===== config.mk =====
export PLATFORM = asap7
export DESIGN_NAME = pwm_multi
export DESIGN_NICKNAME = d
export VERILOG_FILES = /design/src/rtl/pwm_pkg.sv /design/src/rtl/pwm_chan.sv /design/src/rtl/pwm_multi.sv
export SDC_FILE = /design/constraint.sdc
export NUM_CORES = 1
export LEC_CHECK = 0
export BUFFER_PORTS_ARGS = -buffer_cell BUFx2_ASAP7_75t_R
export CAP_MARGIN = 5
export CELL_PAD_IN_SITES_DETAIL_PLACEMENT = 0
export CELL_PAD_IN_SITES_GLOBAL_PLACEMENT = 1
export CORE_ASPECT_RATIO = 0.6
export CORE_UTILIZATION = 35
export CORNER = TC
export CTS_BUF_LIST = BUFx4_ASAP7_75t_R BUFx8_ASAP7_75t_R
export DETAILED_ROUTE_END_ITERATION = 7
export PLACE_DENSITY = 0.61
export SETUP_SLACK_MARGIN = 40.0
export SYNTH_ARGS = -nofsm -noshare
export SYNTH_HDL_FRONTEND = slang
export SYNTH_HIERARCHICAL = 1
export SYNTH_MINIMUM_KEEP_SIZE = 0
export SYNTH_SLANG_ARGS = --single-unit

===== constraint.sdc =====
# times in ps, capacitances in fF
create_clock -name clk -period 930 [get_ports clk]
set_input_delay 186 -clock clk [delete_from_list [all_inputs] [get_ports clk]]
set_output_delay 186 -clock clk [all_outputs]
set_load 5 [all_outputs]

===== src/rtl/pwm_pkg.sv =====
// Shared default constants for the multi-channel PWM generator.
// Firmware pwm.h carries the same values; keep the two in step.
package pwm_pkg;

  localparam int PWM_NUM_CH    = 2;
  localparam int PWM_DUTY_W    = 8;
  localparam int PWM_PERIOD    = 400000;  // clock cycles per PWM period
  localparam int PWM_MIN_WIDTH = 200000;  // 50 % floor on high time
  localparam int PWM_MAX_WIDTH = 360000;  // 90 % ceiling on high time
  localparam int PWM_RAMP_STEP = 4000;    // max high-time change per period

endpackage


===== src/rtl/pwm_chan.sv =====
// One PWM channel: duty-to-width conversion, clamp, optional slew limit,
// period-boundary latching of the applied width and enable, and the
// registered output compare.
// Optional feature macro: PWM_RAMP_EN (slew-limit applied width changes).
module pwm_chan
  import pwm_pkg::*;
#(
  parameter int DUTY_W    = PWM_DUTY_W,
  parameter int PERIOD    = PWM_PERIOD,
  parameter int MIN_WIDTH = PWM_MIN_WIDTH,
  parameter int MAX_WIDTH = PWM_MAX_WIDTH,
  parameter int RAMP_STEP = PWM_RAMP_STEP,
  parameter int CW        = $clog2(PWM_PERIOD)
) (
  input  logic              clk,
  input  logic              rst_n,
  input  logic [DUTY_W-1:0] duty,
  input  logic              enable,
  input  logic [CW-1:0]     count,
  input  logic              boundary,
  output logic              pwm
);

  // Widths are one bit wider than the counter so a width equal to PERIOD
  // still fits when PERIOD is a power of two.
  localparam int AW = CW + 1;
  localparam int PW = DUTY_W + CW + 1;
  localparam logic [AW-1:0] MIN_C = AW'(MIN_WIDTH);
  localparam logic [AW-1:0] MAX_C = AW'(MAX_WIDTH);

  if (RAMP_STEP < 1) begin : g_bad_step
    $error("pwm_chan: RAMP_STEP must be at least 1");
  end

  logic [PW-1:0] product;
  logic [AW-1:0] raw;
  logic [AW-1:0] target;
  logic [AW-1:0] applied;
  logic [AW-1:0] applied_next;
  logic          en_q;

  // Scale the duty code to a high time in cycles and clamp it.
  always_comb begin
    product = PW'(duty) * PW'(PERIOD);
    raw     = AW'(product >> DUTY_W);
    if (raw < MIN_C)
      target = MIN_C;
    else if (raw > MAX_C)
      target = MAX_C;
    else
      target = raw;
  end

`ifdef PWM_RAMP_EN
  localparam int            STEP_I = (RAMP_STEP > PERIOD) ? PERIOD : RAMP_STEP;
  localparam logic [AW-1:0] STEP_C = AW'(STEP_I);

  // Move toward the target by at most one step; differences are taken
  // larger-minus-smaller so nothing wraps.
  always_comb begin
    applied_next = target;
    if (target > applied) begin
      if ((target - applied) > STEP_C)
        applied_next = applied + STEP_C;
    end else if ((applied - target) > STEP_C) begin
      applied_next = applied - STEP_C;
    end
  end
`else
  assign applied_next = target;
`endif

  // Latch enable and width only at the period boundary; a disabled channel
  // parks at MIN_WIDTH so re-enabling ramps up from the floor.
  always_ff @(posedge clk or negedge rst_n) begin
    if (!rst_n) begin
      applied <= MIN_C;
      en_q    <= 1'b0;
    end else if (boundary) begin
      en_q    <= enable;
      applied <= enable ? applied_next : MIN_C;
    end
  end

  // Registered compare against the shared counter.
  always_ff @(posedge clk or negedge rst_n) begin
    if (!rst_n)
      pwm <= 1'b0;
    else
      pwm <= en_q & ({1'b0, count} < applied);
  end

endmodule


===== src/rtl/pwm_multi.sv =====
// Multi-channel PWM generator top: shared period counter, period_start
// strobe and one pwm_chan per channel.
// Optional feature macro: PWM_RAMP_EN (passed through to pwm_chan).
module pwm_multi
  import pwm_pkg::*;
#(
  parameter int NUM_CH    = PWM_NUM_CH,
  parameter int DUTY_W    = PWM_DUTY_W,
  parameter int PERIOD    = PWM_PERIOD,
  parameter int MIN_WIDTH = PWM_MIN_WIDTH,
  parameter int MAX_WIDTH = PWM_MAX_WIDTH,
  parameter int RAMP_STEP = PWM_RAMP_STEP
) (
  input  logic                     clk,
  input  logic                     rst_n,
  input  logic [NUM_CH*DUTY_W-1:0] duty,
  input  logic [NUM_CH-1:0]        enable,
  output logic [NUM_CH-1:0]        pwm,
  output logic                     period_start
);

  localparam int            CW   = $clog2(PERIOD);
  localparam logic [CW-1:0] LAST = CW'(PERIOD - 1);

  if (PERIOD < 2 || MIN_WIDTH > MAX_WIDTH || MAX_WIDTH > PERIOD) begin : g_bad_params
    $error("pwm_multi: illegal PERIOD/MIN_WIDTH/MAX_WIDTH combination");
  end

  logic [CW-1:0] count;
  logic          boundary;

  assign boundary = (count == LAST);

  // Free-running period counter, 0..PERIOD-1.
  always_ff @(posedge clk or negedge rst_n) begin
    if (!rst_n)
      count <= '0;
    else if (boundary)
      count <= '0;
    else
      count <= count + 1'b1;
  end

  // One-cycle strobe aligned with count == 0.
  always_ff @(posedge clk or negedge rst_n) begin
    if (!rst_n)
      period_start <= 1'b0;
    else
      period_start <= boundary;
  end

  for (genvar i = 0; i < NUM_CH; i++) begin : g_chan
    pwm_chan #(
      .DUTY_W   (DUTY_W),
      .PERIOD   (PERIOD),
      .MIN_WIDTH(MIN_WIDTH),
      .MAX_WIDTH(MAX_WIDTH),
      .RAMP_STEP(RAMP_STEP),
      .CW       (CW)
    ) u_chan (
      .clk     (clk),
      .rst_n   (rst_n),
      .duty    (duty[i*DUTY_W +: DUTY_W]),
      .enable  (enable[i]),
      .count   (count),
      .boundary(boundary),
      .pwm     (pwm[i])
    );
  end

endmodule


==> results.py, run 1 <==
metrics = {
    "worst_setup_path": {
        "crit-reg2reg-launch": "count[0]",
        "criticalPathCategory": "in -> reg",
        "crit_path_start_kind": "primary input",
        "cpMostUsedCell": "FAx1",
        "r2r_slack_ps": 376,
        "path_cells": "BUFx2 -> INVx1 -> FAx1 -> FAx1 -> FAx1 -> FAx1 -> INVx1 -> OA211x2 -> AO21x1 -> AO221x1 -> XNOR2x2 -> OAI22x1 -> AO21x1",
        "rr_worst_depth": 8,
        "crit_fanout": 14,
        "cpPeakStageDelay_ps": 141,
        "cp_slowest_cell": "FAx1",
        "crit_arrival_ps": 820,
        "crit_required_ps": 964,
        "end_kind": "flip-flop",
        "reg2reg_to": "g_chan[0].u_chan/applied[12]",
    },
    "routing": {
        "top_layer_used": "M5",
        "drc": 0,
        "m3_length_um": 919,
        "vias": 8235,
        "wl_m4_um": 159,
        "via_per_inst": 7.96,
        "totalWireLength_um": 2430,
        "drt-wirelength-per-cell_um": 2.35,
        "ant_nets": 0,
        "dr.pass1.iters": 4,
        "wl_m2_um": 1320,
        "first_iter_violations": 232,
    },
    "sta": {
        "drv_slew": 0,
        "skew_ps": 3.19,
        "max_clock_freq_mhz": 1270,
        "grt_setup_unrepaired": "false",
        "finalSetupViolations": 0,
        "worstMarginPinSlew_ps": 201,
        "fin_crit_ps": 786,
        "setup_ws_ps": 144,
        "slew_headroom_pct": 37.0,
        "hold_violations": 0,
        "finalCritPeriodShare_pct": 84.5,
        "tns_ps": 0,
    },
    "worst_hold_path": {
        "hold_path_class": "reg -> reg",
        "min_from": "g_chan[1].u_chan/applied[10]",
        "min_to": "g_chan[1].u_chan/applied[10]",
        "hold_depth": 1,
    },
    "final_layout": {
        "nFillCells": 1606,
        "drive_above_1_share_pct": 38.2,
        "fin_cells": 1035,
        "fin_nets": 968,
        "final_util_pct": 37.2,
        "n_antenna_cell": 0,
        "syn2layout_area_growth_pct": 5.33,
    },
    "global_routing": {
        "grt_pass1_wl_um": 3770,
        "overflow": 0,
        "grt_max_degree": 48,
        "grt_pass1_vias": 7008,
        "grt_use_total_pct": 7.36,
    },
    "logic_synthesis": {
        "yosysWarnings": 34,
        "ys_seq_area_share_pct": 20.9,
        "ys.flop_type": "DFFASRHQNx1",
        "synth_area_per_cell_um2": 0.128,
        "ys_ff_latch": 62,
        "synthesis.area_um2": 112,
        "synth_cell_types": 50,
        "synth_cells": 874,
        "ys_async_sr_fraction_pct": 100,
    },
    "clock_network": {
        "clock_latency_ps": 54,
        "cts-resized-gates": 0,
        "cts_max_level": 3,
        "clk_root_buffer_cell": "BUFx8",
        "cts_max_path_buffers": 2,
        "cts_buffers": 9,
        "cts.clk_slew.worst_paths_ps": 15,
        "cts_sinks": 62,
        "cts_tree": "built",
        "hold_buffers": 0,
        "post-cts-setup-buffers": 0,
    },
    "floorplanning": {
        "die_w_um": 25.1,
        "core_um2": 318,
        "start_util_pct": 35.3,
        "die_y_um": 15.9,
        "dieArea_um2": 398,
        "num_rows": 51,
        "io_pins": 23,
    },
    "placement": {
        "place_inst": 1019,
        "dpl_worst_slack_ps": 83.3,
        "place.gp.congestion": 0.562,
        "dp_hpwl_um": 1920,
        "port-buffer-count": 22,
    },
    "power_and_ir_drop": {
        "vdd_drop_max_mv": 0.733,
        "p_leak_nw": 91.8,
        "powerDensity_mw_per_mm2": 2640,
    },
    "run": {
        "maxCapViolCount": 0,
    },
    "status": {
        "outcome": "finished, final reports clean",
    },
}
## metrics by stage
step | power [mW] | area, um2 | hold WS [ps]
global placement | 0.237 | 116 | 56.4
global route | 0.326 | 118 | 57.3
detailed placement | 0.237 | 116 | 56.0
floorplan | 0.221 | 115 | 54.4
finish | 0.312 | 118 | 56.1
CTS | 0.314 | 118 | 56.1
## flip-flops by register name, summed over array words and instances (netlist names)
signal                 flops
period_start               1
g_chan.u_chan/applied     38
g_chan.u_chan/en_q         2
count                     19
g_chan.u_chan/pwm          2
## area by class of cell
| class | instances | area, um2 | share of cell area [%] |
|---|---|---|---|
| tie | 62 | 2.71 | 2.29 |
| clock inverter | 3 | 0.204 | 0.173 |
| sequential | 62 | 23.5 | 19.9 |
| tap | 102 | 2.97 | 2.52 |
| inverter | 99 | 4.40 | 3.73 |
| timing repair buffer | 32 | 2.48 | 2.10 |
| multi-input combinational | 662 | 79.7 | 67.4 |
| clock buffer | 13 | 2.20 | 1.86 |
## cells by family after synthesis
logic type / Yosys count / share of synthesized area (%)
compound gates: 230 / 24.9
xor+xnor: 116 / 16.7
fa+ha+maj: 50 / 7.15
buf+inv: 147 / 7.90
flops: 62 / 20.9
other cells: 3 / 0.117
simple gates: 266 / 22.2
## cells in the final DEF, fill, tap and decap left out, types with 4 or more instances in the layout
cell         instances
AO22x1               9
AOI211x1             5
TIEHIx1             62
OR2x2               19
XNOR2x2             73
INVx1               95
FAx1                20
INVx2                4
AO32x1              16
AO31x2               6
OAI22x1              4
AND2x2              69
AO32x2              11
MAJx2               30
DFFASRHQNx1         62
OA31x2               5
AOI22x1             12
BUFx3               10
OR4x1               16
OR3x1               27
OA21x2              28
AO21x1              62
XNOR2x1              5
OAI21x1             16
AO221x1             14
NOR2x1              16
AND5x1               8
NAND2x1             28
AOI21x1             16
NOR3x1               5
AND3x1              49
BUFx2               22
XOR2x1               4
XOR2x2              34
OA211x2             16
BUFx8               12
AND4x1              20
## worst max-delay path by stage
stage | to | startpoint | depth (start not counted) | slack, ps
detailed placement | g_chan[1].u_chan/applied[12] | duty[12] | 13 | 83
floorplan | g_chan[0].u_chan/applied[2] | duty[3] | 16 | 181
global placement | g_chan[1].u_chan/applied[12] | duty[12] | 13 | 95
finish | g_chan[1].u_chan/applied[12] | duty[12] | 13 | 144
CTS | g_chan[1].u_chan/applied[12] | duty[12] | 13 | 143
global route | g_chan[1].u_chan/applied[12] | duty[12] | 13 | 110
## report_power, final
part | switching (mW) | internal [mW] | leakage (nW) | total [mW]
registers | 0 | 0.0507 | 10.1 | 0.0507
logic | 0.0944 | 0.0900 | 78.6 | 0.184
clock network | 0.0308 | 0.0464 | 3.19 | 0.0772
## per-layer routing
metal | track usage [%] | vias up
M7 | 0 | -
M6 | 0 | 0
M5 | 0.919 | 0
M4 | 1.90 | 32
M3 | 10.8 | 310
M2 | 22.6 | 4816
M1 | - | 3077
## synth_stat cells (19+ instances only)
cell	instances	area [um2]
AND3x1	49	4.29
INVx1	95	4.16
DFFASRHQNx1	62	23.5
OA21x2	28	2.86
BUFx2	28	2.04
OR3x1	27	2.36
OR2x2	19	1.66
MAJx2	30	3.94
AND2x2	69	6.04
FAx1	20	4.08
XNOR2x2	73	11.7
AO21x1	62	5.42
NAND2x1	28	2.45
AND4x1	20	2.04
XOR2x2	34	5.45
## worst max-delay path: cells and delay by family
kind	cells	cell delay [ps]
buf+inv	3	107
xor+xnor	1	28
fa+ha+maj	4	363
compound gates	5	133
Note: power is estimated with default switching activity, not from simulation.
==> run 2: changes to the inputs <==
ABC_AREA = 1   (was unset)
PLACE_DENSITY = 0.64   (was 0.61)
clock period = 665 ps   (was 930 ps; I/O delays follow)
==> run 2 against run 1 <==
Design area is 8.7% higher. Highest routed layer unchanged. Sequential share of layout area is 1.6 points lower. Hold slack better by 0.61 ps. Sequential power is 70% higher. Global-route usage is 0.057 points higher. Via count is 1.8% higher. Largest power group unchanged. Final cell count is 13% higher. Clock skew is 0.097 ps higher. Largest cell class unchanged. Die area is 6.2% higher. Worst setup slack worse by 69 ps.
==> results.py, run 2 <==
metrics = {
    "final_layout": {
        "final_util_pct": 38.3,
        "fin_nets": 1104,
        "largest_registers": "g_chan.u_chan/applied (38), count (19)",
        "top_register": "g_chan.u_chan/applied",
        "n_antenna_cell": 0,
        "layout_commonest_cell": "INVx1",
        "syn2layout_area_growth_pct": 7.10,
        "layout_common_cells": "INVx1, AOI21x1, OAI21x1, NOR2x1, XOR2x2",
        "drive_above_1_share_pct": 27.2,
        "fin_area_um2": 128,
        "largest_reg_flops": 38,
    },
    "floorplanning": {
        "dieArea_um2": 423,
        "die_y_um": 16.3,
        "core_um2": 335,
        "io_pins": 23,
        "start_util_pct": 35.8,
        "die_w_um": 25.9,
        "num_rows": 52,
    },
    "clock_network": {
        "cts_sinks": 62,
        "cts_max_path_buffers": 2,
        "cts.clk_slew.worst_paths_ps": 15,
        "cts_tree": "built",
        "clk_root_buffer_cell": "BUFx8",
        "clock_latency_ps": 55,
        "cts-resized-gates": 0,
        "post-cts-setup-buffers": 0,
        "cts_buffers": 9,
        "cts_max_level": 3,
        "hold_buffers": 0,
    },
    "logic_synthesis": {
        "yosysWarnings": 34,
        "synthesis.area_um2": 120,
        "synth_cell_types": 47,
        "yosysTopAreaCell": "DFFASRHQNx1",
        "synth_top_area_share_pct": 19.6,
        "synth_commonest_cells": "INVx1, AOI21x1, OAI21x1",
        "synth_area_per_cell_um2": 0.123,
        "ys_async_sr_fraction_pct": 100,
        "ys_ff_latch": 62,
        "yosys-top-cells-area": "DFFASRHQNx1, XOR2x2, AOI21x1",
        "ys_seq_area_share_pct": 19.6,
        "synth_cells": 979,
        "yosysMostFrequentCell": "INVx1",
        "ys.flop_type": "DFFASRHQNx1",
    },
    "global_routing": {
        "grt_pass1_vias": 7229,
        "grt_max_degree": 41,
        "grt_pass1_wl_um": 3950,
        "overflow": 0,
        "grt_use_total_pct": 7.42,
    },
    "worst_setup_path": {
        "criticalPathCategory": "in -> reg",
        "crit_arrival_ps": 624,
        "crit_path_start_kind": "primary input",
        "crit_required_ps": 700,
        "crit_fanout": 9,
        "end_kind": "flip-flop",
    },
    "run": {
        "maxCapViolCount": 0,
    },
    "sta": {
        "grt_setup_unrepaired": "false",
        "tns_ps": 0,
        "fin_crit_ps": 589,
        "max_clock_freq_mhz": 1700,
        "slew_headroom_pct": 23.1,
        "timing.hold.ws_ps": 56.7,
        "hold_violations": 0,
        "finalSetupViolations": 0,
        "worstMarginPinSlew_ps": 246,
        "setup_ws_ps": 75.9,
        "finalCritPeriodShare_pct": 88.6,
        "skew_ps": 3.29,
        "drv_slew": 0,
    },
    "power_and_ir_drop": {
        "powerDensity_mw_per_mm2": 3870,
        "vdd_drop_max_mv": 0.924,
        "p_leak_nw": 98.8,
        "p_int_mw": 0.263,
        "p_switching_mw": 0.234,
        "combPwrFrac_pct": 62.6,
        "swShare_pct": 47.1,
        "p_clk_share_pct": 20.1,
        "seqPwrFrac_pct": 17.4,
    },
    "routing": {
        "dr.pass1.iters": 4,
        "via_per_inst": 7.15,
        "drc": 0,
        "ant_nets": 0,
        "drt-wirelength-per-cell_um": 2.14,
        "first_iter_violations": 132,
        "totalWireLength_um": 2510,
        "vias": 8387,
    },
    "placement": {
        "dpl_worst_slack_ps": 14.9,
        "port-buffer-count": 22,
        "placed_area_um2": 126,
        "place.gp.congestion": 0.578,
        "dp_hpwl_um": 2150,
    },
    "status": {
        "outcome": "finished, final reports clean",
    },
    "worst_hold_path": {
        "hold_path_class": "reg -> reg",
    },
}
[run 2: changes by cell type in the layout (fill, tap and decap cells not counted), sizes merged, moves of 22 or more]
| cell | previous run | this run |
|---|---|---|
| XOR2 | 38 | 92 |
| MAJ | 30 | 5 |
| AOI21 | 16 | 109 |
| AO21 | 62 | 39 |
| NOR2 | 17 | 95 |
| OR3 | 27 | 5 |
| INV | 102 | 153 |
| NAND2 | 29 | 93 |
| XNOR2 | 78 | 18 |
| AO32 | 27 | 1 |
| AND2 | 69 | 42 |
| OAI21 | 16 | 100 |
| AND3 | 50 | 16 |
[run 2: kinds of logic (layout without fill, tap and decap cells)]
group,after synthesis,in the layout,synth area share (%)
flops,62,62,19.6
fa+ha+maj,25,25,3.95
buf+inv,172,203,7.85
other cells,3,62,0.109
xor+xnor,110,110,14.8
simple gates,317,317,25.8
compound gates,290,290,27.9
[run 2: final cells by class]
type | count | area, um2
Clock buffer | 9 | 1.57
Clock inverter | 7 | 0.598
Fill cell | 1718 | 207
Sequential cell | 62 | 23.5
Timing Repair Buffer | 41 | 3.32
Tie cell | 62 | 2.71
Inverter | 146 | 6.82
Multi-Input combinational cell | 742 | 86.9
Tap cell | 104 | 3.03
[run 2: power by group through the flow]
stage	combinational [mW]	sequential, mW	clock (mW)
6_report	0.311	0.0863	0.0999
5_1_grt	0.327	0.0863	0.106
4_1_cts	0.312	0.0863	0.102
3_5_place_dp	0.312	0.0884	0
3_3_place_gp	0.312	0.0885	0
2_1_floorplan	0.276	0.0882	0
[run 2: routing by layer]
metal  track usage, %  up-vias  routed length, um
M6                  0        0                  0
M7                  0        -                  0
M3               10.0      344                889
M2               23.4     4779               1390
M5               1.09        0                 28
M1                  -     3228                  -
M4               2.19       36                202
[run 2: through the flow]
step / std cells / total power, mW
after floorplan: 1038 / 0.365
final: 1173 / 0.498
after global routing: 1173 / 0.520
after CTS: 1173 / 0.501
after global placement: 1157 / 0.401
after detailed placement: 1157 / 0.401
[run 2: path summary, 6_finish.rpt]
kind	cells after the start	slack, ps	end	start
hold reg to reg	1	57	g_chan[0].u_chan/en_q	g_chan[0].u_chan/en_q
max in group asynchronous	1	448	g_chan[0].u_chan/applied[6]	rst_n
hold / removal	1	57	g_chan[0].u_chan/en_q	g_chan[0].u_chan/en_q
min in group asynchronous	1	109	g_chan[0].u_chan/applied[12]	rst_n
setup / recovery	16	76	g_chan[1].u_chan/applied[6]	duty[14]
setup reg to reg	10	212	g_chan[1].u_chan/applied[15]	count[11]
[run 2: worst max-delay path: stages]
cell     delay, ps
BUFx2           36
AOI21x1         36
NOR2x1          23
AO21x1          29
FAx1            75
XOR2x2          46
NOR2x1          16
INVx1           24
NAND2x1         19
AOI21x1         23
AOI21x1         17
OAI21x1         19
XOR2x2          34
OAI21x1         41
AOI21x1         29
AOI21x1         17
